File: src/rtl/btn_conditioner_pkg.sv
// Shared definitions for the button conditioner.
// - Direction codes driven on dir.
// - Bit positions of each button within the 4-bit button vectors.
// - State type of the auto-repeat FSM.
// - Helper that detects exactly one active button.
package btn_conditioner_pkg;

    localparam logic [1:0] DIR_UP    = 2'b00;
    localparam logic [1:0] DIR_DOWN  = 2'b01;
    localparam logic [1:0] DIR_LEFT  = 2'b10;
    localparam logic [1:0] DIR_RIGHT = 2'b11;

    localparam int BTN_UP    = 0;
    localparam int BTN_DOWN  = 1;
    localparam int BTN_LEFT  = 2;
    localparam int BTN_RIGHT = 3;

    typedef enum logic [1:0] {
        IDLE   = 2'd0,
        DELAY  = 2'd1,
        REPEAT = 2'd2
    } rep_state_t;

    // True when exactly one bit of v is set. Clearing the lowest set bit
    // leaves zero only for a single-bit value.
    function automatic logic one_hot4(input logic [3:0] v);
        return (v != 4'd0) && ((v & (v - 4'd1)) == 4'd0);
    endfunction

endpackage

File: src/rtl/btn_debounce_bit.sv
// Synchroniser plus debouncer for one raw button.
// Ports:
//   clk   - system clock
//   rst   - asynchronous active-high reset
//   raw   - raw, asynchronous button level
//   clean - debounced level; changes only after the synchronised input
//           has disagreed with it for DEBOUNCE_CYCLES consecutive cycles
module btn_debounce_bit #(
    parameter int DEBOUNCE_CYCLES = 1000000,
    parameter int CNT_W           = 25
) (
    input  logic clk,
    input  logic rst,
    input  logic raw,
    output logic clean
);

    localparam logic [CNT_W-1:0] CNT_LAST = CNT_W'(DEBOUNCE_CYCLES - 1);
    localparam logic [CNT_W-1:0] CNT_ONE  = CNT_W'(1);

    logic             sync1_reg;
    logic             sync2_reg;
    logic             clean_reg;
    logic [CNT_W-1:0] cnt_reg;

    always_ff @(posedge clk or posedge rst) begin
        if (rst) begin
            sync1_reg <= 1'b0;
            sync2_reg <= 1'b0;
            clean_reg <= 1'b0;
            cnt_reg   <= '0;
        end else begin
            sync1_reg <= raw;
            sync2_reg <= sync1_reg;
            if (sync2_reg != clean_reg) begin
                // Counter restarts after every accepted change, so it only
                // ever measures one uninterrupted run of disagreement.
                if (cnt_reg == CNT_LAST) begin
                    clean_reg <= sync2_reg;
                    cnt_reg   <= '0;
                end else begin
                    cnt_reg <= cnt_reg + CNT_ONE;
                end
            end else begin
                cnt_reg <= '0;
            end
        end
    end

    assign clean = clean_reg;

endmodule

File: src/rtl/btn_conditioner.sv
// Button input stage for the game logic: debounced levels, press pulses,
// last-pressed direction and a movement step stream with auto-repeat.
// Ports:
//   clk         - system clock
//   rst         - asynchronous active-high reset
//   btn         - raw buttons [0]=up [1]=down [2]=left [3]=right
//   btn_clean   - debounced button levels
//   press_pulse - one-cycle pulse per button, cycle after its clean rise
//   pressing    - exactly one clean button is held
//   dir         - last pressed direction (up > down > left > right on ties)
//   dir_valid   - a press has been accepted since reset
//   step        - movement pulse on press and on auto-repeat
module btn_conditioner
    import btn_conditioner_pkg::*;
#(
    parameter int DEBOUNCE_CYCLES = 1000000,
    parameter int REPEAT_DELAY    = 25000000,
    parameter int REPEAT_PERIOD   = 10000000,
    parameter int CNT_W           = 25
) (
    input  logic       clk,
    input  logic       rst,
    input  logic [3:0] btn,
    output logic [3:0] btn_clean,
    output logic [3:0] press_pulse,
    output logic       pressing,
    output logic [1:0] dir,
    output logic       dir_valid,
    output logic       step
);

    localparam logic [CNT_W-1:0] DELAY_LAST  = CNT_W'(REPEAT_DELAY - 1);
    localparam logic [CNT_W-1:0] PERIOD_LAST = CNT_W'(REPEAT_PERIOD - 1);
    localparam logic [CNT_W-1:0] CNT_ONE     = CNT_W'(1);

    logic [3:0]       clean;
    logic [3:0]       btn_clean_d_reg;
    logic [3:0]       press_pulse_reg;
    logic [3:0]       rise;
    logic [1:0]       dir_reg;
    logic [1:0]       dir_next;
    logic             dir_valid_reg;
    logic             dir_valid_next;
    rep_state_t       state_reg;
    rep_state_t       state_next;
    logic [CNT_W-1:0] rep_cnt_reg;
    logic [CNT_W-1:0] rep_cnt_next;
    logic             step_next;

    generate
        for (genvar gi = 0; gi < 4; gi++) begin : g_debounce
            btn_debounce_bit #(
                .DEBOUNCE_CYCLES(DEBOUNCE_CYCLES),
                .CNT_W          (CNT_W)
            ) u_debounce (
                .clk  (clk),
                .rst  (rst),
                .raw  (btn[gi]),
                .clean(clean[gi])
            );
        end
    endgenerate

    assign rise     = clean & ~btn_clean_d_reg;
    assign pressing = one_hot4(clean);

    // dir is updated from the same rise term that loads press_pulse, so
    // both change on the same edge.
    always_comb begin
        dir_next       = dir_reg;
        dir_valid_next = dir_valid_reg;
        if (rise != 4'd0) begin
            dir_valid_next = 1'b1;
            if (rise[BTN_UP])
                dir_next = DIR_UP;
            else if (rise[BTN_DOWN])
                dir_next = DIR_DOWN;
            else if (rise[BTN_LEFT])
                dir_next = DIR_LEFT;
            else
                dir_next = DIR_RIGHT;
        end
    end

    // A new press always wins: it steps immediately and restarts the
    // initial delay. Losing the single-button condition (release or a
    // second button) drops back to IDLE without a step.
    always_comb begin
        state_next   = state_reg;
        rep_cnt_next = rep_cnt_reg;
        step_next    = 1'b0;
        case (state_reg)
            IDLE: begin
                rep_cnt_next = '0;
                if (press_pulse_reg != 4'd0) begin
                    step_next  = 1'b1;
                    state_next = DELAY;
                end
            end
            DELAY, REPEAT: begin
                if (press_pulse_reg != 4'd0) begin
                    step_next    = 1'b1;
                    rep_cnt_next = '0;
                    state_next   = DELAY;
                end else if (!pressing) begin
                    rep_cnt_next = '0;
                    state_next   = IDLE;
                end else if ((state_reg == DELAY  && rep_cnt_reg == DELAY_LAST) ||
                             (state_reg == REPEAT && rep_cnt_reg == PERIOD_LAST)) begin
                    step_next    = 1'b1;
                    rep_cnt_next = '0;
                    state_next   = REPEAT;
                end else begin
                    rep_cnt_next = rep_cnt_reg + CNT_ONE;
                end
            end
            default: begin
                rep_cnt_next = '0;
                state_next   = IDLE;
            end
        endcase
    end

    always_ff @(posedge clk or posedge rst) begin
        if (rst) begin
            btn_clean_d_reg <= 4'd0;
            press_pulse_reg <= 4'd0;
            dir_reg         <= DIR_UP;
            dir_valid_reg   <= 1'b0;
            state_reg       <= IDLE;
            rep_cnt_reg     <= '0;
        end else begin
            btn_clean_d_reg <= clean;
            press_pulse_reg <= rise;
            dir_reg         <= dir_next;
            dir_valid_reg   <= dir_valid_next;
            state_reg       <= state_next;
            rep_cnt_reg     <= rep_cnt_next;
        end
    end

    assign btn_clean   = clean;
    assign press_pulse = press_pulse_reg;
    assign dir         = dir_reg;
    assign dir_valid   = dir_valid_reg;
    assign step        = step_next;

endmodule

File: config.mk
export PLATFORM = asap7
export DESIGN_NAME = btn_conditioner
export DESIGN_NICKNAME = d
export VERILOG_FILES = /design/src/rtl/btn_conditioner_pkg.sv /design/src/rtl/btn_debounce_bit.sv /design/src/rtl/btn_conditioner.sv
export SDC_FILE = /design/constraint.sdc
export NUM_CORES = 1
export LEC_CHECK = 0
export ABC_AREA = 0
export BUFFER_PORTS_ARGS = -buffer_cell BUFx2_ASAP7_75t_R
export CAP_MARGIN = 25
export CORE_MARGIN = 2
export CORE_UTILIZATION = 30
export CORNER = TC
export CTS_BUF_LIST = BUFx16f_ASAP7_75t_R
export CTS_CLUSTER_DIAMETER = 40
export DETAILED_ROUTE_END_ITERATION = 10
export GPL_ROUTABILITY_DRIVEN = 1
export PLACE_DENSITY = 0.46
export SETUP_SLACK_MARGIN = 15.0
export SLEW_MARGIN = 40
export SYNTH_ARGS = -nofsm -noshare
export SYNTH_HDL_FRONTEND = slang
export SYNTH_SLANG_ARGS = --single-unit
File: constraint.sdc
# times in ps, capacitances in fF
create_clock -name clk -period 690 [get_ports clk]
set_input_delay 207 -clock clk [delete_from_list [all_inputs] [get_ports clk]]
set_output_delay 207 -clock clk [all_outputs]
set_load 5 [all_outputs]
; ---- Word level (Yosys, flattened, before mapping)
; Cells that the tools add are included.
[op_classes]
div_mod_pow = 0
shifts = 0
mux = 25
n_addsub = 6
n_mul = 0
eq_ne = 14
n_reduce_logical = 15
bitwise = 3
order_cmp = 0
[op_table]
columns = operator, n
row1 = 2-to-1 mux 25 bit, 12
row2 = adder 25 x 1 -> 25 bit (second input constant), 5
row3 = equality test 25 x 20 -> 1 bit (second input constant), 4
row4 = equality test 25 x 24 -> 1 bit (second input constant), 1
row5 = equality test 25 bit (second input constant), 1
row6 = 2-to-1 mux 2 bit, 6
row7 = nonzero test 4 bit, 3
row8 = AND reduction 2 bit, 5
row9 = bitwise AND 4 bit, 2
row10 = 2-to-1 mux 1 bit, 5
row11 = zero test 4 bit, 1
row12 = inequality test 1 bit, 4
row13 = inequality test 4 bit (second input constant), 1
row14 = inverter 4 bit, 1
row15 = case mux 2 bit (2 select lines), 1
row16 = subtractor 4 x 1 -> 4 bit (second input constant), 1
row17 = logical AND 1 bit, 3
row18 = equality test 2 x 1 -> 1 bit (second input constant), 1
row19 = equality test 2 bit (second input constant), 1
row20 = zero test 2 bit, 1
row21 = inequality test 2 bit (second input constant), 1
row22 = case mux 1 bit (2 select lines), 1
row23 = OR reduction 2 bit, 1
row24 = logical OR 1 bit, 1
[totals]
regBits = 150
memories = 0
latchBits = 0
romBits = 0
ramBits = 0

; ---- Longest topological paths before layout
; Gate-level depths: netlist of the first run.
[depth]
word_depth = 7
mapped_depth = 7
mapped_depth_nobuf = 5

; ---- Hierarchy
; A second synthesis of the first run with hierarchy kept.
[hier_totals]
hier_cells = 734
hier_area_um2 = 116.378
[modules_own_cells]
columns = mod, area_per_inst_um2, cells_each, seq_area_each_um2, instances
row1 = btn_debounce_bit, 21.170, 130, 10.614, 4
row2 = btn_conditioner, 31.697, 214, 14.405, 1

; ---- Least setup slack after synthesis of the first run
; Ideal clock, no wire load.
[synth_path]
kind = register to output
startpoint = register rep_cnt_reg[0]
endpoint = output step
n_path_buf = 0
t_required_ps = 483.0
setup_slack_ps = 229.0
arrival_time_ps = 254.0
path_stages_with_launch = 6
cell_sequence = DFFASRHQNx1 OR5x1 NOR2x1 AND3x1 AO22x1 AO32x1
[synth_via]
elab_chain_cells = 7
elab_cells_between_ends = 9
[synth_rtl]
columns = element, line
row1 = start: declaration, btn_conditioner.sv:46  ; logic [CNT_W-1:0] rep_cnt_reg;
row2 = start signal: assignment, btn_conditioner.sv:138  ; rep_cnt_reg <= rep_cnt_next;
row3 = equality test 25 bit / equality test 25 x 24 -> 1 bit (equally long branches), "btn_conditioner.sv:108, btn_conditioner.sv:109"
row4 = "logical AND 1 bit, on equally long branches", "btn_conditioner.sv:108, btn_conditioner.sv:109"
row5 = logical OR 1 bit (*), btn_conditioner.sv:108  ; end else if ((state_reg == DELAY && rep_cnt_reg == DELAY_LAST) ||
row6 = 2-to-1 mux 1 bit (*), btn_conditioner.sv:108
row7 = 2-to-1 mux 1 bit (*), btn_conditioner.sv:105  ; end else if (!pressing) begin
row8 = 2-to-1 mux 1 bit (*), btn_conditioner.sv:101  ; if (press_pulse_reg != 4'd0) begin
row9 = case mux 1 bit (2 select lines) (*), btn_conditioner.sv:92  ; case (state_reg)
row10 = end: declaration, btn_conditioner.sv:29  ; output logic step
; Every way passes the cells marked *; elsewhere a longest branch is shown, timed or not.

; ---- Worst setup path in the final report of the first run
; Same ends and word-level chain as after synthesis.

==> impl_metrics.tcl, run 1 <==
set metrics [dict create \
    gp_congestion 0.519 \
    cap_viol_max_count 0 \
    nFillCells 1672 \
    clk_pin_slew_worst_paths_ps 14 \
    cts_buffers 17 \
    slowest_delay_ps 79 \
    period_minus_slack_ps 549 \
    outcome "finished, final reports clean" \
    synth_commonest_cells "DFFASRHQNx1 (150), AND3x1 (81), NAND2x1 (62)" \
    drive_gt1_share_pct 19.4 \
    cts_setup_buffers 0 \
    total_power_mw 0.474 \
    largest_reg_flops 100 \
    antenna_cells 0 \
    gr-total-overflow 0 \
    ys_warn_count 1 \
    ys_async_sr_fraction_pct 100 \
    synth_seq_cells 150 \
    path_max_fanout 6 \
    area_growth_pct 17.0 \
    synth_cell_types 28 \
    wl_per_cell_um 1.90 \
    gr-usage-all-layers_pct 4.43 \
    dpl_cell_area_um2 118 \
    tightestPinTransition_ps 175 \
    hold_viol 0 \
    critical-path-top-delay-family "simple AND/OR/NAND/NOR gates" \
    cts_tree "done" \
    grt_pass1_vias 6005 \
    ys_seq_area_share_pct 53.2 \
    syn-cell-area_um2 107 \
    io_pins 19 \
    cts_resized 0 \
    grt_pass1_wl_um 3080 \
    drc_errors 0 \
    drt_iter0_drc 182 \
    fmax_ghz 1.82 \
    die_w_um 22.9 \
    fin_area_um2 125 \
    nets 846 \
    maxSlewViolCount 0 \
    power_density_nw_per_um2 3790 \
    ant_nets 0 \
    p_leak_nw 86.4 \
    syn_avg_cell_area_um2 0.158 \
    irDropWorstVdd_mv 2.33 \
    fin_setup_tns_ps 0 \
    cp_num_buf_inv 1 \
    worst_ep_required_time_ps 483 \
    cp.arrival_ps 342 \
    synth.top_cell.area_share_pct 53.2 \
    cts.path.max_buffers 2 \
    yosysTopAreaCell "DFFASRHQNx1" \
    dieArea_um2 523 \
    synthCells 675 \
    synthFlopType "DFFASRHQNx1" \
    io_buffers 18 \
    dp_hpwl_um 1290 \
    core_area_um2 350 \
    rows 69 \
    cts.sinks 150 \
    crit_slowest_cell "DFFASRHQNx1" \
    cp-start-kind "flop" \
    num_vias 6650 \
    die_h_um 22.9 \
    finalSetupViolCount 0 \
    synthTopCellsByArea "DFFASRHQNx1 (53%), AND3x1 (6.6%), NAND2x1 (5.1%)" \
    wl_um 1880 \
    avgViaCountPerCell 6.72 \
    postCtsHoldBufs 0 \
    grt_max_degree 39 \
    dr.pass1.iters 4 \
    worstSetupPathType "flop to primary output" \
    critPathCaptureType "primary output" \
    rsz0062_at_grt "false" \
    cts-root-buf "BUFx16f" \
    start_util_pct 30.5 \
    synth.most_common_cell "DFFASRHQNx1" \
    critical_path.cell_chain "OR5x1 > NOR2x1 > AND3x1 > AO22x1 > AO32x1 > BUFx2" \
    hp-class "flop to flop" \
    period_share_pct 79.6 \
    finClkSkew_ps 9.69 \
    htree_num_levels 4 \
    slew_headroom_pct 45.3 \
    clk_latency_ps 65 \
]
==> worst register-to-register path, delay by kind of cell, from the launching register on <==
kind / cells / stage delay (ps)
AND/OR/NAND/NOR: 4 / 234
XOR/XNOR: 1 / 44
flip-flops: 1 / 75
==> path summary, 6_finish.rpt <==
| kind | slack (ps) | cells after the start | from | end |
|---|---|---|---|---|
| setup / recovery | 141 | 6 | rep_cnt_reg[0] | step |
| hold / removal | 47 | 1 | g_debounce[0].u_debounce.sync1_reg | g_debounce[0].u_debounce.sync2_reg |
| setup reg to reg | 317 | 5 | g_debounce[3].u_debounce.cnt_reg[0] | g_debounce[3].u_debounce.cnt_reg[17] |
| hold reg to reg | 47 | 1 | g_debounce[0].u_debounce.sync1_reg | g_debounce[0].u_debounce.sync2_reg |
| max in group asynchronous | 405 | 4 | rst | rep_cnt_reg[8] |
| min in group asynchronous | 156 | 2 | rst | g_debounce[0].u_debounce.cnt_reg[18] |
==> power breakdown <==
part / total [mW] / switching, mW / internal [mW]
clock: 0.302 / 0.124 / 0.178
sequential: 0.151 / 0.00278 / 0.148
combinational: 0.0209 / 0.0152 / 0.00561
total: 0.474 / 0.142 / 0.332
==> cell type report <==
cell class	count	area, um^2	area share [%]
Sequential cell	150	56.9	45.5
Multi-Input combinational cell	452	45.8	36.7
Tie cell	150	6.56	5.25
Clock buffer	17	5.45	4.37
Tap cell	138	4.02	3.22
Timing Repair Buffer	24	2.48	1.98
Inverter	45	2.03	1.62
Clock inverter	14	1.69	1.35
==> logic make-up (layout without fill, tap and decap cells) <==
family,count (synthesis),in the layout,share of synthesized area (%)
AOI/OAI and AO/OA,56,56,6.16
buffers and inverters,72,100,3.80
DFF,150,150,53.2
and+or+nand+nor,359,359,31.2
other,1,150,0.0410
xor gates and xnor gates,37,37,5.56
==> through the flow <==
step / cells / util [%] / hold WS, ps / setup WS [ps]
final: 990 / 35.7 / 46.8 / 141
after global routing: 990 / 35.7 / 49.0 / 126
after CTS: 990 / 35.7 / 47.3 / 137
after detailed placement: 959 / 33.6 / 48.0 / 206
after global placement: 955 / 33.4 / 47.7 / 207
after floorplan: 824 / - / 46.6 / 76.3
==> cells in the final DEF, fill, tap and decap left out, drive strengths merged, types with 9 or more instances in the layout <==
master     count
NOR2          13
OA211          9
XOR2          33
OR4           32
AND2          30
BUF           41
OAI21         33
DFFASRHQN    150
TIEHI        150
OR3           57
AND3          81
AND4          33
OR5           14
INV           57
NAND2         62
OR2           26
==> layer usage <==
layer | up-vias | track usage [%] | wire (um)
M1 | 2549 | - | -
M2 | 3903 | 10.9 | 854
M3 | 186 | 8.20 | 901
M4 | 12 | 1.73 | 112
M5 | 0 | 0.838 | 16
M6 | 0 | 0 | 0
M7 | - | 0 | 0
Note: power is estimated with default switching activity, not from simulation.
==> run 2, diff against run 1 <==
--- a/config.mk
+++ b/config.mk
@@ -5,7 +5,7 @@
 export SDC_FILE = /design/constraint.sdc
 export NUM_CORES = 1
 export LEC_CHECK = 0
-export ABC_AREA = 0
+export ABC_AREA = 1
 export BUFFER_PORTS_ARGS = -buffer_cell BUFx2_ASAP7_75t_R
 export CAP_MARGIN = 25
 export CORE_MARGIN = 2
==> constraint.sdc (replaced) <==
# times in ps, capacitances in fF
create_clock -name clk -period 534 [get_ports clk]
set_input_delay 160.2 -clock clk [delete_from_list [all_inputs] [get_ports clk]]
set_output_delay 160.2 -clock clk [all_outputs]
set_load 5 [all_outputs]
==> run 2 against run 1 <==
Via count rose by 16%. Utilization down 0.44 points. First-iteration DRC count fell by 33%. Combinational power grew 44%. Critical endpoint unchanged. Largest cell class is now multi-input combinational cells.
==> impl_metrics.tcl, run 2 <==
set metrics [dict create \
    dr.pass1.iters 3 \
    cts_setup_buffers 0 \
    num_vias 7720 \
    grt_max_degree 80 \
    clk_pin_slew_worst_paths_ps 13 \
    period_share_pct 83.9 \
    cts-root-buf "BUFx16f" \
    hold_viol 0 \
    fmax_ghz 2.23 \
    min_from "g_debounce[1].u_debounce.sync1_reg" \
    final_cell_mix "DFFASRHQNx1 (150), TIEHIx1 (150), INVx1 (131), NOR2x1 (128), NAND2x1 (104)" \
    largest_reg_flops 100 \
    rows 75 \
    cts_buffers 17 \
    synth_cell_types 35 \
    p_comb_share_pct 4.8 \
    finClkSkew_ps 11.3 \
    avgViaCountPerCell 6.22 \
    clk_latency_ps 66 \
    postCtsHoldBufs 0 \
    grt_pass1_vias 7250 \
    rsz0062_at_grt "false" \
    io_pins 19 \
    power.share.switching_pct 31.3 \
    yosysTopAreaCell "DFFASRHQNx1" \
    power_density_nw_per_um2 4280 \
    slew_headroom_pct 49.1 \
    nets 1085 \
    cp-endpoint "step" \
    hp-class "flop to flop" \
    irDropWorstVdd_mv 2.16 \
    grt_pass1_wl_um 3640 \
    gr-total-overflow 0 \
    htree_num_levels 4 \
    ys_warn_count 1 \
    pwr-share-clk_pct 64.4 \
    cts.path.max_buffers 2 \
    cap_viol_max_count 0 \
    seq_power_share_pct 30.8 \
    rrSetupSlack_ps 197 \
    syn-cell-area_um2 127 \
    drc_errors 0 \
    critPathCaptureType "primary output" \
    internal_power_mw 0.431 \
    cts_resized 0 \
    path_max_fanout 5 \
    dieArea_um2 605 \
    rr_endpoint "rep_cnt_reg[14]" \
    wl_um 2230 \
    syn_avg_cell_area_um2 0.141 \
    cts_tree "done" \
    fin_setup_tns_ps 0 \
    worst_ep_required_time_ps 374 \
    synth_seq_cells 150 \
    wl_per_cell_um 1.80 \
    crit_slowest_cell "DFFASRHQNx1" \
    ant_nets 0 \
    gp_congestion 0.536 \
    slowest_delay_ps 75 \
    maxSlewViolCount 0 \
    r2r_start "rep_cnt_reg[16]" \
    dp_hpwl_um 1610 \
    start_util_pct 30.6 \
    synth.top_cell.area_share_pct 44.7 \
    worstSetupPathType "flop to primary output" \
    drt_iter0_drc 122 \
    outcome "finished, final reports clean" \
    period_minus_slack_ps 448 \
    synthFlopType "DFFASRHQNx1" \
    p_leak_nw 98.9 \
    synthCells 901 \
    switching_power_mw 0.196 \
    antenna_cells 0 \
    gr-usage-all-layers_pct 4.65 \
    critical_path.cell_chain "INVx1 > NAND2x1 > NOR2x1 > NAND3x1 > NOR2x1 > OAI21x1 > OAI21x1 > BUFx2" \
    fin_util_pct 35.2 \
    crit_path_start "rep_cnt_reg[16]" \
    ff2ff_path_depth 9 \
    cts.sinks 150 \
    tightestPinTransition_ps 163 \
    io_buffers 18 \
    cp-start-kind "flop" \
    synth.most_common_cell "DFFASRHQNx1" \
    finalSetupViolCount 0 \
    die_h_um 24.6 \
    ys_async_sr_fraction_pct 100 \
    die_w_um 24.6 \
    ys_seq_area_share_pct 44.7 \
    drive_gt1_share_pct 17.7 \
    core_area_um2 416 \
    cp.arrival_ps 288 \
    synthTopCellsByArea "DFFASRHQNx1 (45%), NOR2x1 (8.8%), NAND2x1 (7.1%)" \
    area_growth_pct 15.0 \
    synth_commonest_cells "DFFASRHQNx1 (150), INVx1 (131), NOR2x1 (128)" \
]
-- run 2: cell count changes after synthesis, sizes merged, moves of 23 or more --
cell and delta:
NOR2 +138, AO21 +24, NAND2 +50, OR3 -45
AOI21 +31, INV +90, NAND3 +35, OR4 -23
-- run 2: worst max-delay path: cells and delay by family (launching register included) --
family,cells,cell delay [ps]
compound gates,2,30
flops,1,75
simple gates,4,67
buf+inv,2,52
-- run 2: area by class of cell --
cell class,count,area (um^2)
Clock buffer,17,5.45
Clock inverter,15,2.13
Fill cell,2064,269
Inverter,135,6.01
Multi-Input combinational cell,604,63.4
Sequential cell,150,56.9
Tap cell,150,4.37
Tie cell,150,6.56
Timing Repair Buffer,21,1.63
-- run 2: logic make-up after synthesis --
group                     after synthesis  synth area share (%)
AOI/OAI and AO/OA                     102                  8.65
xor gates and xnor gates               32                  4.05
buffers and inverters                 146                  5.49
DFF                                   150                  44.7
other                                   1                0.0344
and+or+nand+nor                       470                  37.1
-- run 2: through the flow --
step / worst slack (ps) / power, mW / cell area [um^2] / hold WS [ps] / std cells
after CTS: 78.9 / 0.635 / 146 / 49.8 / 1242
after global routing: 67.4 / 0.650 / 146 / 49.5 / 1242
after global placement: 153 / 0.227 / 139 / 52.3 / 1210
after detailed placement: 152 / 0.227 / 139 / 52.6 / 1210
final: 86.2 / 0.627 / 146 / 46.6 / 1242
after floorplan: 134 / 0.223 / 134 / 46.6 / 1050
-- run 2: power by group through the flow --
stage | registers, mW | clock network, mW | logic (mW)
global placement | 0.197 | 0 | 0.0303
global route | 0.193 | 0.424 | 0.0329
floorplan | 0.197 | 0 | 0.0260
detailed placement | 0.197 | 0 | 0.0304
CTS | 0.193 | 0.412 | 0.0304
finish | 0.193 | 0.404 | 0.0302
-- run 2: how the worst min path moves through the flow --
stage | to | slack, ps | cells after the start
6_report | g_debounce[1].u_debounce.sync2_reg | 47 | 1
5_1_grt | g_debounce[1].u_debounce.sync2_reg | 49 | 1
4_1_cts | g_debounce[1].u_debounce.sync2_reg | 50 | 1
3_5_place_dp | g_debounce[0].u_debounce.sync2_reg | 53 | 1
3_3_place_gp | g_debounce[1].u_debounce.sync2_reg | 52 | 1
2_1_floorplan | g_debounce[0].u_debounce.sync2_reg | 47 | 1
-- run 2: per-layer routing --
metal / wire length (um) / track usage, % / up-vias
M1: - / - / 3064
M2: 1020 / 11.2 / 4478
M3: 1060 / 8.49 / 142
M4: 93 / 1.41 / 36
M5: 56 / 1.72 / 0
M6: 0 / 0 / 0
M7: 0 / 0 / -
==> run 3, diff against run 2 <==
==> constraint.sdc (replaced) <==
# times in ps, capacitances in fF
create_clock -name clk -period 450 [get_ports clk]
set_input_delay 135 -clock clk [delete_from_list [all_inputs] [get_ports clk]]
set_output_delay 135 -clock clk [all_outputs]
set_load 5 [all_outputs]
==> run 3 against run 2 <==
Utilization shrank 0.26 points. Global-route usage fell by 0.11 points. Largest cell class unchanged. Cell count about the same. Via count decreased by 0.63%. Routed wire length decreased by 0.94%. Largest power group unchanged.
==> impl_metrics.tcl, run 3 (synthesized netlist as in run 2, its figures left out) <==
set metrics [dict create \
    outcome "finished, final reports clean" \
    cp-start-kind "flop" \
    hold_viol 0 \
    die_w_um 24.6 \
    grt_pass1_wl_um 3640 \
    p_leak_nw 98.4 \
    rsz0062_at_grt "false" \
    die_h_um 24.6 \
    period_share_pct 93.9 \
    largest_reg_flops 100 \
    nets 1086 \
    finalSetupViolCount 0 \
    min_to "g_debounce[1].u_debounce.sync2_reg" \
    total_power_mw 0.707 \
    wl_um 2210 \
    place_ws_ps 93.1 \
    drive_gt1_share_pct 17.5 \
    core_area_um2 416 \
    gr-usage-all-layers_pct 4.53 \
    hold_depth 1 \
    switching_power_mw 0.207 \
    finClkSkew_ps 7.42 \
    drc_errors 0 \
    grt_pass1_vias 7272 \
    cts_buffers 17 \
    irDropWorstVdd_mv 3.06 \
    antenna_cells 0 \
    rows 75 \
    num_vias 7671 \
    dieArea_um2 605 \
    postCtsHoldBufs 0 \
    fin_util_pct 35.0 \
    final_cell_mix "DFFASRHQNx1 (150), TIEHIx1 (150), INVx1 (132), NOR2x1 (128), NAND2x1 (104)" \
    wl_per_cell_um 1.78 \
    io_pins 19 \
    htree_num_levels 4 \
    r2r_start "rep_cnt_reg[18]" \
    fin_area_um2 145 \
    path_max_fanout 4 \
    io_buffers 18 \
    critPathCaptureType "primary output" \
    start_util_pct 30.6 \
    avgViaCountPerCell 6.18 \
    rrSetupSlack_ps 111 \
    cts.sinks 150 \
    p_comb_share_pct 5.1 \
    power.share.switching_pct 29.2 \
    slew_headroom_pct 44.9 \
    seq_power_share_pct 32.5 \
    period_minus_slack_ps 422 \
    drt_iter0_drc 125 \
    gp_congestion 0.540 \
    cts_tree "done" \
    fmax_ghz 2.37 \
    grt_max_degree 91 \
    gr-total-overflow 0 \
    ff2ff_path_depth 8 \
    fin_setup_tns_ps 0 \
    tightestPinTransition_ps 176 \
    cts-root-buf "BUFx16f" \
    cts.path.max_buffers 2 \
    cts_setup_buffers 0 \
    maxSlewViolCount 0 \
    rr_endpoint "rep_cnt_reg[14]" \
    internal_power_mw 0.500 \
    hp-class "flop to flop" \
    pwr-share-clk_pct 62.5 \
    dpl_cell_area_um2 139 \
    area_growth_pct 14.2 \
    cp.arrival_ps 287 \
    worstSetupPathType "flop to primary output" \
    min_from "g_debounce[1].u_debounce.sync1_reg" \
    cap_viol_max_count 0 \
    ant_nets 0 \
    dr.pass1.iters 3 \
    worst_ep_required_time_ps 315 \
    dp_hpwl_um 1630 \
    setup_ws_ps 27.6 \
    cts_resized 0 \
    clk_pin_slew_worst_paths_ps 14 \
    clk_latency_ps 63 \
    power_density_nw_per_um2 4860 \
]
[run 3: changes by cell type in the layout (fill, tap and decap cells not counted), sizes merged]
cell / previous run / this run
BUF: 38 / 39
CKINVDC: 3 / 0
INV: 147 / 148
[run 3: how the worst max path moves through the flow]
stage,start,endpoint
after floorplan,rep_cnt_reg[16],step
after detailed placement,rep_cnt_reg[18],step
after global placement,rep_cnt_reg[16],step
after CTS,rep_cnt_reg[16],step
final,rep_cnt_reg[18],step
after global routing,rep_cnt_reg[18],step
[run 3: layout make-up]
class	instances	area, um^2
well taps	150	4.37
fillers	2071	270
repair buffers	22	1.84
tie cells	150	6.56
clock buffers	17	5.45
multi-input cells	604	63.4
clock inverters	13	0.860
flip-flops and latches	150	56.9
inverters	135	6.01
[run 3: power by group through the flow]
stage	clock network [mW]	logic, mW	registers (mW)
after CTS	0.450	0.0362	0.230
final	0.441	0.0358	0.229
after floorplan	0	0.0308	0.234
after global routing	0.466	0.0390	0.229
after detailed placement	0	0.0362	0.234
after global placement	0	0.0362	0.234
[run 3: critical path: stages (launching register included)]
cell and delay [ps]:
DFFASRHQNx1 75, NOR2x1 31, AND2x2 29, NAND3x1 13, NOR2x1 16, OAI21x1 18, OAI21x1 11, BUFx2 28
[run 3: through the flow]
step                      hold WS (ps)  std cells
after floorplan                   46.6       1050
after global placement            47.1       1210
after detailed placement          47.5       1210
after CTS                         46.9       1240
after global routing              47.5       1241
final                             46.5       1241
[run 3: metal layers]
layer	wire, um	global-route usage (%)
M4	88	1.52
M2	1010	10.8
M7	0	0
M3	1090	8.87
M6	0	0
M5	26	0.868
